===== config.mk =====
export PLATFORM = asap7
export DESIGN_NAME = operand_entry_flat
export DESIGN_NICKNAME = d
export VERILOG_FILES = /design/src/rtl/operand_entry_if.sv /design/src/rtl/operand_entry.sv /design/src/flat_wrapper.sv
export SDC_FILE = /design/constraint.sdc
export NUM_CORES = 1
export LEC_CHECK = 0
export BUFFER_PORTS_ARGS = -buffer_cell BUFx2_ASAP7_75t_R
export CAP_MARGIN = 20
export CORE_MARGIN = 0.75
export CORE_UTILIZATION = 55
export CORNER = TC
export DETAILED_ROUTE_END_ITERATION = 8
export GPL_TIMING_DRIVEN = 0
export PLACE_DENSITY = 0.75
export SETUP_SLACK_MARGIN = 40.0
export SYNTH_ARGS = -nofsm -noshare
export SYNTH_HDL_FRONTEND = slang
export SYNTH_SLANG_ARGS = --single-unit

===== constraint.sdc =====
# times in ps, capacitances in fF
create_clock -name clk -period 1040 [get_ports clk]
set_input_delay 104 -clock clk [delete_from_list [all_inputs] [get_ports clk]]
set_output_delay 104 -clock clk [all_outputs]
set_load 5 [all_outputs]

===== src/rtl/operand_entry_if.sv =====
// Keypad-to-calculator bus: keypad strobes in, entered operands and ALU launch out.
// Handshake: read_input / operator_input!=0 / equal_input act as valid; key_read is the
// one-cycle acknowledge one cycle after acceptance, and the source must present an
// all-idle cycle before the next key is accepted.
interface operand_entry_if;
  logic        read_input;
  logic [3:0]  keypad_input;
  logic [2:0]  operator_input;
  logic        equal_input;
  logic        key_read;
  logic [15:0] operand_a;
  logic [15:0] operand_b;
  logic [2:0]  alu_op;
  logic        calc_start;
  logic [15:0] display_value;
  logic        overflow_flag;
  logic [1:0]  entry_state;

  modport slave (
    input  read_input, keypad_input, operator_input, equal_input,
    output key_read, operand_a, operand_b, alu_op, calc_start,
           display_value, overflow_flag, entry_state
  );

  modport master (
    output read_input, keypad_input, operator_input, equal_input,
    input  key_read, operand_a, operand_b, alu_op, calc_start,
           display_value, overflow_flag, entry_state
  );
endinterface


===== src/rtl/operand_entry.sv =====
// Calculator operand entry: assembles signed decimal operands from keypad events,
// latches the operator and launches the ALU on equals.
module operand_entry (
  input  logic            clk,
  input  logic            nRST,
  operand_entry_if.slave  kp
);

  typedef enum logic [1:0] {
    ENTRY_A = 2'd0,
    ENTRY_B = 2'd1,
    DONE    = 2'd2,
    ILLEGAL = 2'd3
  } state_e;

  state_e      state_q, state_d;
  logic        armed_q, armed_d;
  logic        hold_q, hold_d;
  logic        key_read_q, key_read_d;
  logic        calc_start_q, calc_start_d;
  logic [15:0] operand_a_q, operand_a_d;
  logic [15:0] operand_b_q, operand_b_d;
  logic [2:0]  alu_op_q, alu_op_d;
  logic [15:0] display_q, display_d;
  logic        overflow_q, overflow_d;
  logic [16:0] mag_q, mag_d;
  logic        neg_q, neg_d;
  logic        has_digit_q, has_digit_d;

  logic        any_key, evt, is_eq, is_op, is_dig, is_minus, is_arith;
  logic [16:0] base_mag;
  logic        base_neg;
  logic [19:0] prod, limit;

  function automatic logic [15:0] apply_sign(input logic neg, input logic [15:0] mag);
    apply_sign = neg ? (~mag + 16'd1) : mag;
  endfunction

  always_comb begin
    any_key  = kp.read_input | (kp.operator_input != 3'b000) | kp.equal_input;
    // hold_q keeps keys held across reset release from being taken until an idle cycle
    evt      = armed_q & ~hold_q & any_key;
    is_eq    = kp.equal_input;
    is_op    = ~kp.equal_input & (kp.operator_input != 3'b000);
    is_dig   = ~kp.equal_input & (kp.operator_input == 3'b000) & kp.read_input;
    is_minus = is_op & (kp.operator_input == 3'b001);
    is_arith = is_op & (kp.operator_input inside {3'b010, 3'b011, 3'b100});

    // A key typed in DONE starts a fresh operand A, so it builds on an empty magnitude
    base_mag = (state_q == DONE) ? 17'd0 : mag_q;
    base_neg = (state_q == DONE) ? 1'b0 : neg_q;
    prod     = {3'b000, base_mag} * 20'd10 + {16'd0, kp.keypad_input};
    limit    = base_neg ? 20'd32768 : 20'd32767;

    state_d      = state_q;
    armed_d      = armed_q ? ~evt : ~any_key;
    hold_d       = hold_q & any_key;
    key_read_d   = evt;
    calc_start_d = 1'b0;
    operand_a_d  = operand_a_q;
    operand_b_d  = operand_b_q;
    alu_op_d     = alu_op_q;
    overflow_d   = overflow_q;
    mag_d        = mag_q;
    neg_d        = neg_q;
    has_digit_d  = has_digit_q;

    if (state_q == ILLEGAL) begin
      state_d = ENTRY_A;
    end else if (evt) begin
      if (is_eq) begin
        if (state_q == ENTRY_B && has_digit_q) begin
          operand_b_d  = apply_sign(neg_q, mag_q[15:0]);
          calc_start_d = 1'b1;
          state_d      = DONE;
        end
      end else if (is_arith) begin
        if (state_q == ENTRY_A && has_digit_q) begin
          alu_op_d    = kp.operator_input;
          operand_a_d = apply_sign(neg_q, mag_q[15:0]);
          mag_d       = 17'd0;
          neg_d       = 1'b0;
          has_digit_d = 1'b0;
          overflow_d  = 1'b0;
          state_d     = ENTRY_B;
        end
      end else if (is_minus || is_dig) begin
        if (state_q == DONE) begin
          operand_a_d = 16'd0;
          operand_b_d = 16'd0;
          alu_op_d    = 3'b000;
          overflow_d  = 1'b0;
          mag_d       = 17'd0;
          neg_d       = 1'b0;
          has_digit_d = 1'b0;
          state_d     = ENTRY_A;
        end
        if (is_minus) begin
          if (state_q == DONE || !has_digit_q) neg_d = 1'b1;
        end else if (prod <= limit) begin
          mag_d       = prod[16:0];
          has_digit_d = 1'b1;
        end else begin
          overflow_d  = 1'b1;
        end
      end
    end

    display_d = (state_d == DONE) ? operand_b_d : apply_sign(neg_d, mag_d[15:0]);
  end

  always_ff @(posedge clk or negedge nRST) begin
    if (!nRST) begin
      state_q      <= ENTRY_A;
      armed_q      <= 1'b1;
      hold_q       <= 1'b1;
      key_read_q   <= 1'b0;
      calc_start_q <= 1'b0;
      operand_a_q  <= 16'd0;
      operand_b_q  <= 16'd0;
      alu_op_q     <= 3'b000;
      display_q    <= 16'd0;
      overflow_q   <= 1'b0;
      mag_q        <= 17'd0;
      neg_q        <= 1'b0;
      has_digit_q  <= 1'b0;
    end else begin
      state_q      <= state_d;
      armed_q      <= armed_d;
      hold_q       <= hold_d;
      key_read_q   <= key_read_d;
      calc_start_q <= calc_start_d;
      operand_a_q  <= operand_a_d;
      operand_b_q  <= operand_b_d;
      alu_op_q     <= alu_op_d;
      display_q    <= display_d;
      overflow_q   <= overflow_d;
      mag_q        <= mag_d;
      neg_q        <= neg_d;
      has_digit_q  <= has_digit_d;
    end
  end

  assign kp.key_read      = key_read_q;
  assign kp.calc_start    = calc_start_q;
  assign kp.operand_a     = operand_a_q;
  assign kp.operand_b     = operand_b_q;
  assign kp.alu_op        = alu_op_q;
  assign kp.display_value = display_q;
  assign kp.overflow_flag = overflow_q;
  assign kp.entry_state   = state_q;

endmodule


===== src/flat_wrapper.sv =====
// flat-port wrapper written by rule: the top's interface ports become plain ports
module operand_entry_flat 
  (clk, nRST, kp_read_input, kp_keypad_input, kp_operator_input, kp_equal_input, kp_key_read, kp_operand_a, kp_operand_b, kp_alu_op, kp_calc_start, kp_display_value, kp_overflow_flag, kp_entry_state);
  operand_entry_if kp_i ();
  input  logic clk;
  input  logic nRST;
  input wire logic [$bits(kp_i.read_input)-1:0] kp_read_input;
  input wire logic [$bits(kp_i.keypad_input)-1:0] kp_keypad_input;
  input wire logic [$bits(kp_i.operator_input)-1:0] kp_operator_input;
  input wire logic [$bits(kp_i.equal_input)-1:0] kp_equal_input;
  output wire logic [$bits(kp_i.key_read)-1:0] kp_key_read;
  output wire logic [$bits(kp_i.operand_a)-1:0] kp_operand_a;
  output wire logic [$bits(kp_i.operand_b)-1:0] kp_operand_b;
  output wire logic [$bits(kp_i.alu_op)-1:0] kp_alu_op;
  output wire logic [$bits(kp_i.calc_start)-1:0] kp_calc_start;
  output wire logic [$bits(kp_i.display_value)-1:0] kp_display_value;
  output wire logic [$bits(kp_i.overflow_flag)-1:0] kp_overflow_flag;
  output wire logic [$bits(kp_i.entry_state)-1:0] kp_entry_state;
  assign kp_i.read_input = kp_read_input;
  assign kp_i.keypad_input = kp_keypad_input;
  assign kp_i.operator_input = kp_operator_input;
  assign kp_i.equal_input = kp_equal_input;
  assign kp_key_read = kp_i.key_read;
  assign kp_operand_a = kp_i.operand_a;
  assign kp_operand_b = kp_i.operand_b;
  assign kp_alu_op = kp_i.alu_op;
  assign kp_calc_start = kp_i.calc_start;
  assign kp_display_value = kp_i.display_value;
  assign kp_overflow_flag = kp_i.overflow_flag;
  assign kp_entry_state = kp_i.entry_state;
  operand_entry u_core (.clk(clk), .nRST(nRST), .kp(kp_i));
endmodule

* Yosys cells after proc, flatten, opt, wreduce, memory -nomap -nowiden
Cells that the tools add are included.
** Storage, ports and cells
- Word-level logic and storage cells :: 119
- Bits in registers :: 77
- Bits of input ports :: 11
- Output and inout port bits :: 56
** Cells by class
- Eq/ne operators :: 9
- Reductions and logical operators :: 13
- Muxes and demuxes :: 61
- Bitwise gates (word level) :: 17
- $mul :: 1
- Add/sub/neg operators :: 3
- $lt $le $gt $ge :: 1
** Operator list (number)
- two-way mux 16 bit :: 18
- two-way mux 17 bit :: 6
- adder 16 x 1 -> 16 bit, second input constant :: 2
- NOT 16 bit :: 2
- two-way mux 1 bit :: 25
- adder 20 x 4 -> 20 bit :: 1
- <= comparator 20 bit :: 1
- multiplier 17 x 3 -> 19 bit, second input constant :: 1
- two-way mux 2 bit :: 8
- two-way mux 3 bit :: 4
- bitwise AND 1 bit :: 8
- equality test 2 bit, second input constant :: 3
- equality test 3 x 2 -> 1 bit, second input constant :: 2
- AND reduction 6 bit :: 1
- nonzero test 3 bit :: 2
- NOT 1 bit :: 5
- AND reduction 5 bit :: 1
- nonzero test 2 bit :: 2
- equality test 3 x 1 -> 1 bit, second input constant :: 1
- equality test 3 bit, second input constant :: 1
- logical NOT 3 bit :: 1
- equality test 2 x 1 -> 1 bit, second input constant :: 1
- logical AND 1 bit :: 2
- logical NOT 2 bit :: 1
- other kinds (4) :: 6

* Logic depth before layout (Yosys ltp)
- Word-level depth :: 16
- Gate-level depth with buffers :: 23
- Gate-level depth less buffers :: 19

* Least setup slack after synthesis
No wires, ideal clock.
- Path kind :: register to register
- Start point :: register u_core.state_q[1], in the netlist u_core.kp.entry_state[1]
- End point :: register u_core.display_q[15], in the netlist u_core.kp.display_value[15]
- Cell stages (with the launch flop) :: 24
- Slack :: 168.2 ps
- Data required time :: 1012.7 ps
- Period minus slack after synthesis :: 871.8 ps
- Setup time :: 27.3 ps
- Arrival time :: 844.5 ps
- Buffers on the path :: 5
- Cell sequence :: DFFASRHQNx1 INVx2 NAND2x1 BUFx2 BUFx3 BUFx2 AND2x2 FAx1 OR3x1 OR2x2 OR3x2 OR5x1 OR5x1 NOR2x1 AO211x2 AO211x2 NOR2x1 BUFx3 AO32x1 AO32x1 BUFx2 OR3x1 OR4x1 NAND3x1
** Between the ends
- Word-level cells in the longest chain between the ends :: 16
- Elaborated cells between the ends (all ways) :: 49
- Classes of those cells :: 2 x add/sub; 1 x mul; 1 x order compare; 4 x eq/ne; 36 x mux; 1 x bitwise; 4 x reduce/logical
** RTL lines
- from (decl) :: line operand_entry.sv:16 : state_e state_q, state_d;
- from (signal assigned) :: line operand_entry.sv:128 : state_q <= state_d;
- equality test 2 bit :: line operand_entry.sv:50, operand_entry.sv:51, operand_entry.sv:88
- two-way mux 17 bit :: line operand_entry.sv:50, operand_entry.sv:88
- multiplier 17 x 3 -> 19 bit :: line operand_entry.sv:52 : prod = {3'b000, base_mag} * 20'd10 + {16'd0, kp.keypad_input};
- adder 20 x 4 -> 20 bit :: line operand_entry.sv:52
- <= comparator 20 bit :: line operand_entry.sv:100 : end else if (prod <= limit) begin
- two-way mux 17 bit :: line operand_entry.sv:100
- two-way mux 17 bit :: line operand_entry.sv:98 : if (is_minus) begin
- two-way mux 17 bit :: line operand_entry.sv:87 : end else if (is_minus || is_dig) begin
- [2 not listed]
- two-way mux 16 bit :: line operand_entry.sv:70 : end else if (evt) begin
- two-way mux 16 bit (*) :: line operand_entry.sv:68 : if (state_q == ILLEGAL) begin
- net u_core.mag_d[14] :: line operand_entry.sv:26 : logic [16:0] mag_q, mag_d;
- NOT 16 bit (*) :: line operand_entry.sv:36 : apply_sign = neg ? (~mag + 16'd1) : mag;
- adder 16 x 1 -> 16 bit (*) :: line operand_entry.sv:36
- two-way mux 16 bit (*) :: line operand_entry.sv:36
- two-way mux 16 bit (*) :: line operand_entry.sv:109 : display_d = (state_d == DONE) ? operand_b_d : apply_sign(neg_d, mag_d[15:0]);
- net u_core.display_d[15] :: line operand_entry.sv:24 : logic [15:0] display_q, display_d;
- to (signal assigned) :: line operand_entry.sv:136 : display_q <= display_d;
- to (decl) :: line operand_entry.sv:24
Mark *: on every way through the listed nets, which the timed path passes. The rest lies on a longest branch. The select of a mux whose other input is x is not followed.
A chain may end at the register's enable or synchronous reset.

* Final worst setup path
- Start point :: register u_core.state_q[1], in the netlist u_core.kp.entry_state[1]
- End point :: register u_core.display_q[14], in the netlist u_core.kp.display_value[14]
** Between the ends
- Word-level cells in the longest chain between the ends :: 16
- Elaborated cells between the ends (all ways) :: 49
- Classes of those cells :: 2 x add/sub; 1 x mul; 1 x order compare; 4 x eq/ne; 36 x mux; 1 x bitwise; 4 x reduce/logical
** RTL lines
- equality test 2 bit
- two-way mux 17 bit :: line operand_entry.sv:50, operand_entry.sv:88
- multiplier 17 x 3 -> 19 bit :: line operand_entry.sv:52
- adder 20 x 4 -> 20 bit :: line operand_entry.sv:52
- <= comparator 20 bit :: line operand_entry.sv:100
- two-way mux 17 bit :: line operand_entry.sv:100
- two-way mux 17 bit :: line operand_entry.sv:98
- two-way mux 17 bit :: line operand_entry.sv:87
- two-way mux 17 bit :: line operand_entry.sv:77 : end else if (is_arith) begin
- two-way mux 16 bit :: line operand_entry.sv:71 : if (is_eq) begin
- two-way mux 16 bit :: line operand_entry.sv:70
- two-way mux 16 bit :: line operand_entry.sv:68
- NOT 16 bit :: line operand_entry.sv:36
- adder 16 x 1 -> 16 bit :: line operand_entry.sv:36
- two-way mux 16 bit :: line operand_entry.sv:36
- two-way mux 16 bit (*) :: line operand_entry.sv:109
- net u_core.display_d[14] :: line operand_entry.sv:24
Marked as above.

==> results.txt <==
The clock share of power came out at 0.201. For this run, the number of Yosys warnings is 1. The fraction of the yosys area taken by sequential cells came out at 0.2794. The cell count after synthesis is 810.

The pin count of the biggest net entering global routing is 29. The fraction of synthesized cell area taken by the top area cell type came out at 0.2794. By area the synthesized netlist is led by DFFASRHQNx1_ASAP7_75t_R (28%), XNOR2x2_ASAP7_75t_R (7.7%), AO21x1_ASAP7_75t_R (5.6%). The highest clock rate came out at 1033 MHz. The clock passes through at most 2 buffers. The area of the core is 185.9 sq um. The largest individual stage delay along the critical path comes from the cell DFFASRHQNx1_ASAP7_75t_R. The run finished with clean final reports. The synthesized area per cell came out at 0.1290 sq um. Summed over all layers, the global routing overflow is 0. The class of the most critical setup path is register to register. The worst ir drop on vdd is 0.0009318 V.

Of all nets on the critical path, the largest fanout is 10. The root buffer cell chosen for the clock tree is BUFx4_ASAP7_75t_R. The worst setup margin is 72.00 ps. Of the total power, the share spent switching nets is 0.3955.

The internal portion of the total power is 183.4 uW. At the pin with the least slew margin, the transition time is 114.1 ps. The final critical-path share of the clock period is 0.9308. The cell family with the largest share of critical-path delay is simple AND/OR/NAND/NOR gates. The clock-pin slew on the worst setup and hold paths is 25 ps. In the synthesized netlist the dominant register cell turns out to be DFFASRHQNx1_ASAP7_75t_R. The number of port buffers is 66. Across the run, the number of max-cap violations was 0. The number of global-route vias before repair is 7197.

The remaining antenna violation count came out at 0. In the global route stage, overall resource usage came out at 0.1253. The floorplan die width is 15.28 microns. The fraction of synthesis flops using an asynchronous set or reset pin is 1.000. The sink count of the clock tree is 77. The final weighted congestion in routability-driven placement came out at 0.6214.

The arrival time reported for the critical path endpoint came out at 1014 ps. Traced cell by cell, the critical path runs through INVx2 -> NAND2x2 -> BUFx3 -> BUFx3 -> BUFx2 -> AND2x2 -> FAx1 -> OR3x1 -> OR2x2 -> OR3x2 -> OR5x1 -> OR5x1 -> NOR2x1 -> AO211x2 -> AO211x2 -> NOR2x1 -> BUFx3 -> AOI221x1 -> AND5x2 -> AND4x2 -> AND4x1 -> OR3x1. Setup repair after global routing left no endpoint under its margin. The kind of start point of the critical path is a register. From synthesis to final layout, the design area changed by 13.10%. After detailed routing, the number of remaining DRC violations is 0. The number of setup violations in the final report is 0. By instance count, the leading cell after synthesis is INVx1_ASAP7_75t_R. Together, buffers and inverters on the worst path number 5. The cell leakage power is 100.5 nW. The share of total power dissipated in sequential elements is 0.319.

Data on the critical path is required at its endpoint by 1086 ps. For the worst-skew pair, the clock arrives at the later sink with an insertion delay of 65 ps. In this run the worst hold path is classified as primary input to async pin.

The worst setup path is captured at a register. The worst path needs 968.0 ps of the cycle, external delays included. The H-tree was split into 3 levels. The critical path's most frequent cell is BUFx3_ASAP7_75t_R. Buffers inserted to repair hold after CTS numbered 0. Detailed routing inserted a total of 8078 vias. In this design, the stage delay of the slowest critical-path cell is 85 ps. The power density relative to cell area came out at 2569 mW/mm^2. The switching power total is 120.0 uW.

The total wire length is 2363 microns. The die outline height is 15.28 microns. The antenna cell count is 0.

TritonCTS built the clock tree. Dividing the detail-routed wire length by the instance count gives 2.208 microns. The total number of placement rows came out at 50. The total standard cell area after synthesis came out at 104.5 sq um. The post-synthesis register bit count came out at 77.

The number of top-level pins is 67. The number of slew-limit violations in the final report is 0. The combinational group share of total power came out at 0.480. Sorting the synthesized cells by how often they occur yields INVx1_ASAP7_75t_R (100), DFFASRHQNx1_ASAP7_75t_R (77), AO21x1_ASAP7_75t_R (67). The first detailed-routing pass took 4 iterations. In the final layout, the share of cells above drive strength 1 is 0.3680.

The violation count after the first detailed-route iteration came out at 241. The most critical setup path has its startpoint at u_core.kp.entry_state[1]. The worst register-to-register path begins at u_core.kp.entry_state[1]. The total number of nets in the final design is 979.

The mean number of vias per cell is 7.550. The count of different cell masters after synthesis came out at 46. The clock arrives with 5.864 ps of skew. The final number of hold-violating endpoints is 0. The detailed-placement wirelength estimate is 1870 microns. Prior to clock tree synthesis, the placed netlist has a worst setup slack of 66.48 ps.

The largest area contributor in the netlist is DFFASRHQNx1_ASAP7_75t_R. The global-route wire length before repair is 3697 microns. The relative slew slack came out at 0.6434. The total clock buffers created by CTS came out at 9. The area of the die is 233.5 sq um. The initial standard-cell utilization of the core came out at 0.5620. The final sum of negative setup slack is 0 ps.
## repair_timing
action | 4_1_cts | 5_1_grt
setup buffers | 0 | 1
setup endpoints to repair | 0 | 7
resized for setup | 0 | 2
## per-layer routing
layer  global-route usage  wire, microns  vias up
M7                      0              0        -
M6                      0              0        0
M5                0.01402             39        0
M4                0.02758            256       49
M3                 0.2604           1185      549
M2                 0.3064            882     4452
M1                      -              -     3028
## final timing paths
kind                       slack [ps]  cells after the start                          end
min in group clk                   56                      1      u_core.kp.operand_a[12]
max in group asynchronous         858                      3                u_core.hold_q
min reg2reg                        56                      1      u_core.kp.operand_a[12]
max reg2reg                        72                     22  u_core.kp.display_value[14]
max                                72                     22  u_core.kp.display_value[14]
min                                53                      1      u_core.kp.operand_a[12]
## registers in the layout, indices dropped and copies added (netlist names)
register and flops:
u_core.kp.alu_op 3, u_core.kp.operand_b 16, u_core.neg_q 1, u_core.has_digit_q 1, u_core.kp.display_value 16, u_core.hold_q 1
u_core.kp.calc_start 1, u_core.armed_q 1, u_core.kp.overflow_flag 1, u_core.kp.operand_a 16, u_core.mag_q 17, u_core.kp.entry_state 2
u_core.kp.key_read 1
## layout by cell type (no fill, tap or decap), types with 31 or more instances in the layout
cell type,instances
OR3x1_ASAP7_75t_R,52
NAND2x1_ASAP7_75t_R,31
AND2x2_ASAP7_75t_R,39
TIEHIx1_ASAP7_75t_R,77
BUFx2_ASAP7_75t_R,109
XNOR2x2_ASAP7_75t_R,50
DFFASRHQNx1_ASAP7_75t_R,77
AO21x1_ASAP7_75t_R,67
AND3x1_ASAP7_75t_R,37
INVx1_ASAP7_75t_R,100
## kinds of logic after synthesis
family | count (synthesis) | share of synthesized area
AND/OR/NAND/NOR | 263 | 0.2377
buffers and inverters | 161 | 0.08876
XOR/XNOR | 71 | 0.1097
AO/OA/AOI/OAI | 223 | 0.2650
flip-flops | 77 | 0.2794
adder cells (fa/ha/maj) | 14 | 0.01898
other | 1 | 0.0004187
## final cells by class
cell class                      count  area [sq um]
Timing Repair Buffer               69         5.540
Inverter                          102         4.491
Buffer                             59         4.797
Multi-Input combinational cell    571         66.02
Clock inverter                      2        0.1604
Fill cell                        1044         67.74
Tie cell                           77         3.368
Clock buffer                       13         1.677
Sequential cell                    77         29.19
Tap cell                          100         2.916
## metrics by stage
stage	util	cell area [sq um]	std cells	hold slack, ps	power [mW]
floorplan	-	107.8	886	54.76	0.2164
global route	0.6356	118.2	1070	52.10	0.3127
global placement	0.6214	115.5	1052	56.92	0.2428
finish	0.6356	118.2	1070	52.60	0.3035
CTS	0.6347	118.0	1069	53.36	0.3035
detailed placement	0.6249	116.2	1054	57.24	0.2443
## power groups by stage
stage | Clock (mW) | Combinational [mW] | Sequential (mW)
after floorplan | 0 | 0.119 | 0.0979
after global placement | 0 | 0.144 | 0.0992
after detailed placement | 0 | 0.145 | 0.0992
after CTS | 0.0611 | 0.145 | 0.0970
after global routing | 0.0638 | 0.151 | 0.0977
final | 0.0609 | 0.146 | 0.0969
Power figures use the tool's default switching activity.
